===== src/rtl/div_unit.sv =====
// Multi-cycle radix-2 restoring divider for RV32M DIV/DIVU/REM/REMU.
// Optional macro DIV_EARLY_OUT_EN: finish in one cycle when |a| < |b|.
module div_unit #(
    parameter int XLEN = 32
) (
    input  logic            i_clk,
    input  logic            i_rst_n,
    input  logic            i_start,
    input  logic [XLEN-1:0] i_operand_a,
    input  logic [XLEN-1:0] i_operand_b,
    input  logic [1:0]      i_div_op,
    output logic            o_busy,
    output logic            o_valid,
    output logic [XLEN-1:0] o_div_data
);

    // state  | meaning
    // S_IDLE | waiting for i_start; special cases resolved here
    // S_CALC | one restoring quotient bit per cycle
    // S_DONE | o_valid high, o_div_data holds the new result
    typedef enum logic [1:0] {
        S_IDLE,
        S_CALC,
        S_DONE
    } state_e;

    localparam int CW = $clog2(XLEN);
    localparam logic [XLEN-1:0] MIN_NEG = {1'b1, {(XLEN-1){1'b0}}};

    state_e          state_q, state_d;
    logic [CW-1:0]   count_q, count_d;
    logic [XLEN:0]   rem_q, rem_d;
    logic [XLEN-1:0] quo_q, quo_d;
    logic [XLEN-1:0] babs_q, babs_d;
    logic            neg_quo_q, neg_quo_d;
    logic            neg_rem_q, neg_rem_d;
    logic            is_rem_q, is_rem_d;
    logic [XLEN-1:0] data_q, data_d;

    logic            is_signed, a_neg, b_neg, b_zero, ovf, early, special;
    logic [XLEN-1:0] a_abs, b_abs, spec_quo, spec_rem;
    logic [XLEN:0]   rem_sh, rem_nx;
    logic [XLEN-1:0] quo_nx, q_fix, r_fix;
    logic            ge;

    // Operand decode in IDLE
    always_comb begin
        is_signed = ~i_div_op[0];
        a_neg     = is_signed & i_operand_a[XLEN-1];
        b_neg     = is_signed & i_operand_b[XLEN-1];
        a_abs     = a_neg ? (~i_operand_a + 1'b1) : i_operand_a;
        b_abs     = b_neg ? (~i_operand_b + 1'b1) : i_operand_b;
        b_zero    = (i_operand_b == '0);
        ovf       = is_signed && (i_operand_a == MIN_NEG) && (i_operand_b == '1);
`ifdef DIV_EARLY_OUT_EN
        early     = !b_zero && (a_abs < b_abs);
`else
        early     = 1'b0;
`endif
        special   = b_zero | ovf | early;
        spec_quo  = b_zero ? '1 : (ovf ? MIN_NEG : '0);
        spec_rem  = ovf ? '0 : i_operand_a;
    end

    // One restoring step plus the sign fix-up applied on the final step
    always_comb begin
        rem_sh = {rem_q[XLEN-1:0], quo_q[XLEN-1]};
        ge     = (rem_sh >= {1'b0, babs_q});
        rem_nx = ge ? (rem_sh - {1'b0, babs_q}) : rem_sh;
        quo_nx = {quo_q[XLEN-2:0], ge};
        q_fix  = neg_quo_q ? (~quo_nx + 1'b1) : quo_nx;
        r_fix  = neg_rem_q ? (~rem_nx[XLEN-1:0] + 1'b1) : rem_nx[XLEN-1:0];
    end

    always_comb begin
        state_d   = state_q;
        count_d   = count_q;
        rem_d     = rem_q;
        quo_d     = quo_q;
        babs_d    = babs_q;
        neg_quo_d = neg_quo_q;
        neg_rem_d = neg_rem_q;
        is_rem_d  = is_rem_q;
        data_d    = data_q;
        case (state_q)
            S_IDLE: begin
                if (i_start) begin
                    is_rem_d = i_div_op[1];
                    if (special) begin
                        data_d  = i_div_op[1] ? spec_rem : spec_quo;
                        state_d = S_DONE;
                    end else begin
                        rem_d     = '0;
                        quo_d     = a_abs;
                        babs_d    = b_abs;
                        neg_quo_d = a_neg ^ b_neg;
                        neg_rem_d = a_neg;
                        count_d   = '0;
                        state_d   = S_CALC;
                    end
                end
            end
            S_CALC: begin
                rem_d   = rem_nx;
                quo_d   = quo_nx;
                count_d = count_q + 1'b1;
                if (count_q == CW'(XLEN-1)) begin
                    data_d  = is_rem_q ? r_fix : q_fix;
                    count_d = '0;
                    state_d = S_DONE;
                end
            end
            S_DONE: begin
                state_d = S_IDLE;
            end
            default: begin
                state_d = S_IDLE;
            end
        endcase
    end

    always_ff @(posedge i_clk) begin
        if (!i_rst_n) begin
            state_q   <= S_IDLE;
            count_q   <= '0;
            rem_q     <= '0;
            quo_q     <= '0;
            babs_q    <= '0;
            neg_quo_q <= 1'b0;
            neg_rem_q <= 1'b0;
            is_rem_q  <= 1'b0;
            data_q    <= '0;
        end else begin
            state_q   <= state_d;
            count_q   <= count_d;
            rem_q     <= rem_d;
            quo_q     <= quo_d;
            babs_q    <= babs_d;
            neg_quo_q <= neg_quo_d;
            neg_rem_q <= neg_rem_d;
            is_rem_q  <= is_rem_d;
            data_q    <= data_d;
        end
    end

    assign o_busy     = (state_q != S_IDLE);
    assign o_valid    = (state_q == S_DONE);
    assign o_div_data = data_q;

endmodule


===== config.mk =====
export PLATFORM = ihp-sg13g2
export DESIGN_NAME = div_unit
export DESIGN_NICKNAME = d
export VERILOG_FILES = /design/src/rtl/div_unit.sv
export SDC_FILE = /design/constraint.sdc
export NUM_CORES = 1
export LEC_CHECK = 0
export ABC_AREA = 1
export BUFFER_PORTS_ARGS = -buffer_cell sg13g2_buf_2
export CAP_MARGIN = 5
export CORE_MARGIN = 25
export CORE_UTILIZATION = 45
export CTS_CLUSTER_SIZE = 7
export DETAILED_ROUTE_END_ITERATION = 8
export PLACE_DENSITY = 0.66
export SYNTH_ARGS = -nofsm -noshare
export SYNTH_HDL_FRONTEND = slang
export SYNTH_SLANG_ARGS = --single-unit

===== constraint.sdc =====
create_clock -name i_clk -period 3.65 [get_ports i_clk]
set_input_delay 0.365 -clock i_clk [delete_from_list [all_inputs] [get_ports i_clk]]
set_output_delay 0.365 -clock i_clk [all_outputs]
set_load 0.01 [all_outputs]

==> out/metrics.yaml, run 1 <==
ctsHoldBuffers: 0
synth_ff_type: "dfrbpq_1"
p_sw_frac: 0.2564
grt_usage: 0.1082
wl_metal2_mm: 32.84
clockBufferDepth: 3
place.gp.congestion: 0.5009
yosysSeqAreaShare: 0.3355
vias: 15359
hold_end: "babs_q[4]"
grt_pass1_vias: 13544
taps: 0
routedWlPerCell_um: 23.86
final_antenna_net_count: 0
setup_slack_ps: -883.8
die_area_um2: 68450
finalWirelength_mm: 63.33
grt_max_degree: 17
hold_depth: 3
clockRootBuffer: "buf_8"
r2r_cells: 57
hp-class: "input pin to flip-flop"
drive_gt1_frac: 0.1809
layout_min_cycle_time_ps: 4534
cellLeakagePower_nw: 1047
peakVddDrop_uv: 4215
htreeDepth: 5
final_area_um2: 30610
dr.pass1.iters: 5
syn_area_um2: 20150
antenna_found_initial: 0
rr_endpoint: "o_div_data[25]"
clock_sinks: 138
drv_fanout: 1
io_buffers: 102
cp_num_buf_inv: 28
cts_tree: "done"
syn_inst: 1642
cp_top_family: "buffers and inverters"
die_h_um: 261.6
fin_nets: 2715
setup.worst_path.start: "babs_q[1]"
hp-start: "i_rst_n"
max_stage_delay_ps: 180
endpoint_kind: "flip-flop"
setup_viol: 137
fp.coreArea_um2: 43810
ios: 103
required_ps: 3900
arrival_ps: 4780
insertion_delay_ps: 380
cts_made_buffers: 49
p_per_area_nw_per_um2: 180.6
rr_startpoint: "babs_q[1]"
path_clk_slew_ps: 30
internal_power_w: 0.004109
hpwl_mm: 39.85
failed_checks: "fanout limit, setup timing"
drt_iter0_markers: 1352
pwr-share-seq: 0.406
tightest_slew_ps: 425.1
crit_top_cell: "buf_1"
start_util: 0.4601
drcViolationCount: 0
yosysWarnings: 1
postPlaceCellArea_um2: 24370
synth_area_per_cell_um2: 12.27
fmax_mhz: 220.6
startpoint_type: "flip-flop"
synth.distinct_cells: 31
area_growth_pct: 51.85
power_frac_clock: 0.349
diodes: 0
dr_wl_metal4_mm: 7.759
skew_ps: 10.23
core.rowCount: 55
grt_pass1_wl_mm: 88.26
die_x_um: 261.6
wl_metal3_mm: 22.63
hold_viol: 0
r2r_setup_slack_ps: -880
final.period_utilization: 1.242
slew_headroom: 0.8305
max_cap_violations: 0
gr-total-overflow: 0
tns_ps: -37280
comb_power_share: 0.246
viasPerCell: 5.787
yosys_register_bits: 138
rsz0062_at_grt: "true"
outcome: "finished, violations left"
crit_type: "flip-flop to flip-flop"
cp_max_fo: 3
crit_slowest_cell: "dfrbpq_2"
power.net_switching_w: 0.001417
drv_slew: 0
worst reg2reg max path, delay by kind of cell (launching register included):
family | cells | stage delay (ps)
buffers and inverters | 28 | 2020
and+or+nand+nor | 21 | 1510
AOI/OAI and AO/OA | 7 | 640
DFF | 1 | 180
xor gates and xnor gates | 1 | 70
logic make-up (layout without fill, tap and decap cells):
logic type / Yosys count / count (layout) / synth area share
other: 1 / 138 / 0.0003601
and+or+nand+nor: 738 / 738 / 0.3083
buffers and inverters: 267 / 1142 / 0.1009
xor gates and xnor gates: 75 / 75 / 0.05402
DFF: 138 / 138 / 0.3355
AOI/OAI and AO/OA: 423 / 423 / 0.2009
worst max path at each step:
stage	slack (ps)	endpoint	depth (start not counted)
finish	-880	o_div_data[25]	57
global route	-1180	o_div_data[30]	53
floorplan	-320	o_div_data[29]	49
global placement	-720	o_div_data[24]	44
CTS	-350	o_div_data[28]	51
detailed placement	-830	o_div_data[24]	44
cell usage after synthesis, types with 12 or more instances:
library cell | number | share of area
and3_1 | 13 | 0.0082
nor2b_1 | 20 | 0.0090
buf_8 | 23 | 0.027
o21ai_1 | 129 | 0.058
nand2b_1 | 40 | 0.018
nor3_2 | 12 | 0.0097
a21o_1 | 25 | 0.016
dfrbpq_1 | 138 | 0.34
nand3b_1 | 17 | 0.011
nand4_1 | 17 | 0.0092
nor2_1 | 197 | 0.071
nand3_1 | 88 | 0.040
nand2_2 | 30 | 0.016
xnor2_1 | 54 | 0.039
buf_1 | 60 | 0.022
xor2_1 | 21 | 0.015
a22oi_1 | 53 | 0.029
a21oi_1 | 211 | 0.095
nor3_1 | 60 | 0.027
nand2_1 | 230 | 0.083
inv_1 | 168 | 0.045
state kept, by name (all words and copies together), names as in the netlist:
register	count
neg_rem_q	1
is_rem_q	1
quo_q	32
rem_q	32
neg_quo_q	1
count_q	5
babs_q	32
o_div_data	32
state_q	2
stage by stage:
step                total power (W)  hold WS [ps]  std cells  worst slack [ps]    util
floorplan                  0.002872         272.7       1779            -320.4       -
global placement           0.003227         290.9       2178            -715.9  0.5562
detailed placement         0.003246         292.9       2178            -830.3  0.5562
CTS                        0.005291         185.0       2526            -349.6  0.6456
global route               0.005733         192.4       2654             -1179  0.6986
finish                     0.005527         214.2       2654            -883.8  0.6986
cell type report:
type,count,area [um2]
fillers,2130,13200
multi-input cells,1236,12060
repair buffers,908,8183
flip-flops and latches,138,6766
clock buffers,49,1504
inverters,175,1034
tie cells,138,1002
clock inverters,10,54.43
layout by cell type, fill, tap and decap left out, types with 88 or more instances in the layout:
| cell type | instances |
|---|---|
| nand2_2 | 88 |
| nor2_1 | 171 |
| inv_1 | 158 |
| o21ai_1 | 129 |
| tiehi | 138 |
| nand3_1 | 88 |
| nand2_1 | 172 |
| buf_2 | 131 |
| buf_1 | 710 |
| a21oi_1 | 158 |
| dfrbpq_1 | 135 |
metal layers:
metal,share of wire,global-route usage,up-vias
Metal3,0.36,0.1434,929
Metal2,0.52,0.2877,6974
Metal4,0.12,0.01949,16
Metal5,0.0017,0,-
Metal1,-,-,7440
power by group through the flow:
stage	clock network (W)	logic (W)	registers [W]
after floorplan	0	0.000637	0.00224
after global placement	0	0.000977	0.00225
after detailed placement	0	0.000994	0.00225
after CTS	0.00192	0.00114	0.00224
after global routing	0.00201	0.00147	0.00225
final	0.00193	0.00136	0.00224
what timing repair did:
item | 4_1_cts | 5_1_grt
setup buffers | 300 | 226
endpoints found under the hold margin | 0 | 0
setup endpoints to repair | 137 | 137
resized for setup | 51 | 226
pin swaps | 73 | 110
(Power assumes the default switching activity.)
==> inputs of run 2 (changes only) <==
--- a/config.mk
+++ b/config.mk
@@ -10,6 +10,7 @@
 export CAP_MARGIN = 5
 export CORE_MARGIN = 25
 export CORE_UTILIZATION = 45
+export CTS_BUF_LIST = sg13g2_buf_8
 export CTS_CLUSTER_SIZE = 7
 export DETAILED_ROUTE_END_ITERATION = 8
 export PLACE_DENSITY = 0.66
==> run 2 against run 1 <==
- register-to-register slack improved by 90 ps
- critical path type is now input pin to flip-flop
- the flow still finishes with violations (fanout limit, setup timing)
- via count fell by 1.4%
- cell count rose by 0.19%
- design area fell by 2.1%
==> out/metrics.yaml, run 2 (synthesized netlist as in run 1, its figures left out) <==
rsz0062_at_grt: "true"  # unchanged
grt_usage: 0.1173  # was 0.1082
r2r_setup_slack_ps: -790  # was -880 ps
die_h_um: 261.6  # unchanged
fp.coreArea_um2: 43810  # unchanged
path_clk_slew_ps: 30  # about the same
grt_max_degree: 17  # unchanged
tightest_slew_ps: 428.3  # was 425.1 ps
hpwl_mm: 39.85  # unchanged
final.period_utilization: 1.245  # was 1.242
slew_headroom: 0.8292  # was 0.8305
tns_ps: -83280  # was -37280 ps
final_common_cell: "buf_1"  # unchanged
drv_fanout: 1  # unchanged
crit_type: "input pin to flip-flop"  # was flip-flop to flip-flop
drcViolationCount: 0  # unchanged
r2r_cells: 54  # was 57
max_stage_delay_ps: 180  # about the same
diodes: 0  # unchanged
postPlaceCellArea_um2: 24370  # unchanged
hp-start: "i_rst_n"  # unchanged
ios: 103  # unchanged
cp_num_buf_inv: 44  # was 28
viasPerCell: 5.697  # was 5.787
core.rowCount: 55  # unchanged
endpoint_kind: "flip-flop"  # unchanged
dr.pass1.iters: 5  # unchanged
die_x_um: 261.6  # unchanged
crit_top_cell: "buf_1"  # unchanged
drive_gt1_frac: 0.1625  # was 0.1809
regArea_um2: 6766  # unchanged
hold_viol: 0  # unchanged
crit_slowest_cell: "nand3_1"  # was dfrbpq_2
vias: 15149  # was 15359
fmax_mhz: 220.1  # was 220.6 MHz
rr_startpoint: "babs_q[1]"  # unchanged
grt_pass1_wl_mm: 94.85  # was 88.26 mm
setup_viol: 137  # unchanged
routedWlPerCell_um: 23.49  # was 23.86 um
drv_slew: 0  # unchanged
peakVddDrop_uv: 8029  # was 4215 uV
finalWirelength_mm: 62.46  # was 63.33 mm
layout_common_cells: "buf_1 (728), nand2_1 (189), nor2_1 (177)"  # was buf_1 (710), nand2_1 (172), nor2_1 (171)
hold_depth: 3  # unchanged
layout_min_cycle_time_ps: 4543  # was 4534 ps
cellLeakagePower_nw: 1065  # was 1047 nW
p_total_w: 0.005093  # was 0.005527 W
rr_endpoint: "o_div_data[28]"  # was o_div_data[25]
area_growth_pct: 48.67  # was 51.85%
cp_max_fo: 2  # was 3
final_antenna_net_count: 0  # unchanged
hp-class: "input pin to flip-flop"  # unchanged
insertion_delay_ps: 310  # was 380 ps
nFillCells: 2194  # was 2130
drt_iter0_markers: 1338  # was 1352
io_buffers: 102  # unchanged
gr-total-overflow: 0  # unchanged
cts_made_buffers: 49  # unchanged
clockRootBuffer: "buf_8"  # unchanged
p_per_area_nw_per_um2: 170.0  # was 180.6 nW/um2
cp_top_family: "buffers and inverters"  # unchanged
taps: 0  # unchanged
startpoint_type: "input pin"  # was flip-flop
fin_util: 0.6840  # was 0.6986
place.gp.congestion: 0.5009  # unchanged
hold_end: "babs_q[4]"  # unchanged
arrival_ps: 4720  # was 4780 ps
start_util: 0.4601  # unchanged
clockBufferDepth: 3  # unchanged
cts_tree: "done"  # unchanged
required_ps: 3820  # was 3900 ps
die_area_um2: 68450  # unchanged
failed_checks: "fanout limit, setup timing"  # unchanged
setup_slack_ps: -893.5  # was -883.8 ps
fin_nets: 2720  # was 2715
max_cap_violations: 0  # unchanged
outcome: "finished, violations left"  # unchanged
skew_ps: 10.36  # was 10.23 ps
grt_pass1_vias: 14368  # was 13544
antenna_found_initial: 0  # unchanged
multiInputGateArea_um2: 11950  # was 12060 um2
final_area_um2: 29960  # was 30610 um2
clock_sinks: 138  # unchanged
htreeDepth: 5  # unchanged
==> run 2: cell types whose count changed in the layout (fill, tap and decap cells not counted), sizes merged <==
cell	before	now
buf	957	962
==> run 2: how the worst max path moves through the flow <==
| stage | startpoint | to | cells past startpoint |
|---|---|---|---|
| 2_1_floorplan | babs_q[0] | o_div_data[29] | 49 |
| 3_3_place_gp | i_operand_a[1] | o_div_data[24] | 44 |
| 3_5_place_dp | i_operand_a[1] | o_div_data[24] | 44 |
| 4_1_cts | babs_q[1] | o_div_data[28] | 51 |
| 5_1_grt | babs_q[1] | o_div_data[28] | 54 |
| 6_report | i_operand_a[0] | quo_q[14] | 57 |
==> run 2: metal layers <==
metal,wire length (um),track usage,up-vias
Metal5,91,0,-
Metal4,7773,0.03477,30
Metal3,22450,0.1502,955
Metal2,32150,0.3048,6712
Metal1,-,-,7452
==> run 2: what timing repair did <==
| action | 4_1_cts | 5_1_grt |
|---|---|---|
| endpoints found under the hold margin | 0 | 0 |
| setup buffers | 423 | 87 |
| endpoints found under the setup margin | 137 | 137 |
| resized for setup | 65 | 142 |
| pin swaps | 63 | 100 |
| hold buffers | 0 | 0 |
==> run 2: stage by stage <==
step	setup WS, ps	cells	hold WS [ps]
floorplan	-320.4	1779	272.7
CTS	-352.4	2655	254.9
global route	-1167	2659	257.8
detailed placement	-830.3	2178	292.9
finish	-893.5	2659	275.9
global placement	-715.9	2178	290.9
==> run 2: area by class of cell <==
type / count / share of cell area
multi-input combinational: 1236 / 0.3987
timing repair buffer: 913 / 0.2675
sequential: 138 / 0.2258
clock buffer: 49 / 0.03857
inverter: 175 / 0.03415
tie: 138 / 0.03343
clock inverter: 10 / 0.001817
==> run 2: worst min-delay path: cells and delay by family <==
| kind | cells | cell delay, ps |
|---|---|---|
| buffers and inverters | 1 | 90 |
| AOI/OAI and AO/OA | 2 | 90 |
==> run 2: where the power goes <==
| group | internal [W] | total, W | switching [W] |
|---|---|---|---|
| combinational | 0.000587 | 0.00130 | 0.000714 |
| sequential | 0.00218 | 0.00224 | 0.0000634 |
| clock | 0.000990 | 0.00155 | 0.000557 |
==> inputs of run 3 (changes only) <==
--- a/config.mk
+++ b/config.mk
@@ -13,7 +13,7 @@
 export CTS_BUF_LIST = sg13g2_buf_8
 export CTS_CLUSTER_SIZE = 7
 export DETAILED_ROUTE_END_ITERATION = 8
-export PLACE_DENSITY = 0.66
+export PLACE_DENSITY = 0.65
 export SYNTH_ARGS = -nofsm -noshare
 export SYNTH_HDL_FRONTEND = slang
 export SYNTH_SLANG_ARGS = --single-unit
==> run 3 against run 2 <==
- power up 1.3%
- cell count stayed put
- combinational power is 5% higher
- non-clock buffer count down 1
- design area increased by 1.1%
- clock power hardly changed
- core utilization is 0.77 points higher
- via count grew 0.28%
- sequential cell count did not move
- critical path type is now flip-flop to flip-flop
- die area unchanged
- sequential share of layout area is 0.25 points lower
- the run still ends with fanout limit, setup timing unresolved
- sequential power is essentially flat
==> out/metrics.yaml, run 3 (synthesized netlist as in run 1, its figures left out) <==
die_x_um: 261.6  # unchanged
cts_made_buffers: 49  # unchanged
dr.pass1.iters: 5  # unchanged
insertion_delay_ps: 310  # about the same
hpwl_mm: 40.69  # was 39.85 mm
diodes: 0  # unchanged
use_metal2: 0.3148  # was 0.3048
fin_util: 0.6917  # was 0.6840
fmax_mhz: 221.0  # was 220.1 MHz
gr-total-overflow: 0  # unchanged
taps: 0  # unchanged
p_per_area_nw_per_um2: 170.3  # was 170.0 nW/um2
final_area_um2: 30300  # was 29960 um2
grt_pass1_wl_mm: 96.00  # was 94.85 mm
cp_max_fo: 7  # was 2
io_buffers: 102  # unchanged
vias: 15191  # was 15149
start_util: 0.4601  # unchanged
skew_ps: 10.34  # was 10.36 ps
setup_slack_ps: -875.8  # was -893.5 ps
die_area_um2: 68450  # unchanged
hold_viol: 0  # unchanged
nFillCells: 2194  # unchanged
p_sw_frac: 0.2630  # was 0.2621
failed_checks: "fanout limit, setup timing"  # unchanged
viasPerCell: 5.713  # was 5.697
final.period_utilization: 1.240  # was 1.245
hp-class: "input pin to flip-flop"  # unchanged
drt_iter0_markers: 1080  # was 1338
grt_pass1_vias: 14560  # was 14368
use_metal4: 0.02628  # was 0.03477
layout_min_cycle_time_ps: 4526  # was 4543 ps
fp.coreArea_um2: 43810  # unchanged
tns_ps: -67240  # was -83280 ps
grt-busiest-layer: "Metal2"  # unchanged
peakVddDrop_uv: 4253  # was 8029 uV
crit_top_cell: "nand2_2"  # was buf_1
slew_headroom: 0.8018  # was 0.8292
drcViolationCount: 0  # unchanged
drv_fanout: 1  # unchanged
power_frac_clock: 0.299  # was 0.304
final_antenna_net_count: 0  # unchanged
crit_slowest_cell: "nand4_1"  # was nand3_1
grt_use_metal3: 0.1530  # was 0.1502
comb_power_share: 0.266  # was 0.256
internal_power_w: 0.003801  # was 0.003757 W
routedWlPerCell_um: 23.32  # was 23.49 um
antenna_found_initial: 0  # unchanged
setup_viol: 137  # unchanged
ctsHoldBuffers: 0  # unchanged
finalWirelength_mm: 62.00  # was 62.46 mm
outcome: "finished, violations left"  # unchanged
ios: 103  # unchanged
core.rowCount: 55  # unchanged
cellLeakagePower_nw: 1051  # was 1065 nW
clockBufferDepth: 3  # unchanged
grt_max_degree: 17  # unchanged
fin_nets: 2719  # was 2720
max_stage_delay_ps: 210  # was 180 ps
postPlaceCellArea_um2: 24430  # was 24370 um2
required_ps: 3820  # about the same
place.gp.congestion: 0.5001  # was 0.5009
die_h_um: 261.6  # unchanged
path_clk_slew_ps: 30  # about the same
startpoint_type: "flip-flop"  # was input pin
power.net_switching_w: 0.001357  # was 0.001335 W
htreeDepth: 5  # unchanged
rsz0062_at_grt: "true"  # unchanged
tightest_slew_ps: 496.9  # was 428.3 ps
pre_cts_slack_ps: -768.4  # was -830.3 ps
drive_gt1_frac: 0.1775  # was 0.1625
endpoint_kind: "flip-flop"  # unchanged
drv_slew: 0  # unchanged
grt_usage: 0.1184  # was 0.1173
cts_tree: "done"  # unchanged
final_common_cell: "buf_1"  # unchanged
area_growth_pct: 50.34  # was 48.67%
max_cap_violations: 0  # unchanged
clockRootBuffer: "buf_8"  # unchanged
crit_type: "flip-flop to flip-flop"  # was input pin to flip-flop
layout_common_cells: "buf_1 (729), nor2_1 (174), inv_1 (166)"  # was buf_1 (728), nand2_1 (189), nor2_1 (177)
arrival_ps: 4700  # was 4720 ps
clock_sinks: 138  # unchanged
pwr-share-seq: 0.435  # was 0.440
[run 3: cell types whose count changed in the layout (fill, tap and decap cells not counted), sizes merged]
cell  delta
inv      +1
buf      -1
[run 3: worst paths after layout]
kind / start / to / slack [ps] / depth (start not counted)
worst max-delay path: babs_q[1] / o_div_data[25] / -880 / 51
worst min-delay path: i_rst_n / babs_q[16] / 270 / 3
worst max register to register: babs_q[1] / o_div_data[25] / -880 / 51
worst min register to register: o_div_data[9] / o_div_data[9] / 290 / 2
[run 3: area by class of cell]
class,instances,area (um2),area share
Inverter,175,1034,0.03413
Clock inverter,11,59.88,0.001976
Tie cell,138,1002,0.03305
Sequential cell,138,6768,0.2234
Timing Repair Buffer,912,8158,0.2692
Clock buffer,49,1156,0.03814
Multi-Input combinational cell,1236,12120,0.4001
[run 3: what timing repair did]
action / in CTS / in global routing
pin swaps: 53 / 114
setup buffers: 446 / 60
gates resized for setup: 65 / 202
endpoints found under the hold margin: 0 / 0
endpoints found under the setup margin: 137 / 137
[run 3: critical path: cells and delay by family, from the launching register on]
family	cells	cell delay [ps]
simple gates	42	3440
compound gates	4	360
buf+inv	5	450
flops	1	180
[run 3: through the flow]
step	power, W	std cells	hold WS (ps)
after floorplan	0.002872	1779	272.7
after global placement	0.003226	2193	290.6
after detailed placement	0.003247	2193	293.6
after CTS	0.004942	2696	236.9
after global routing	0.005361	2659	243.6
final	0.005159	2659	269.4
[run 3: metal layers]
| layer | vias to the layer above | routed length (um) |
|---|---|---|
| Metal1 | 7461 | - |
| Metal2 | 6777 | 32080 |
| Metal3 | 946 | 22470 |
| Metal4 | 7 | 7443 |
| Metal5 | - | 14 |
[run 3: power groups by stage]
stage	combinational (W)	clock [W]	sequential, W
final	0.00137	0.00154	0.00224
after global routing	0.00150	0.00161	0.00225
after CTS	0.00116	0.00154	0.00224
after detailed placement	0.000994	0	0.00225
after global placement	0.000975	0	0.00225
after floorplan	0.000637	0	0.00224
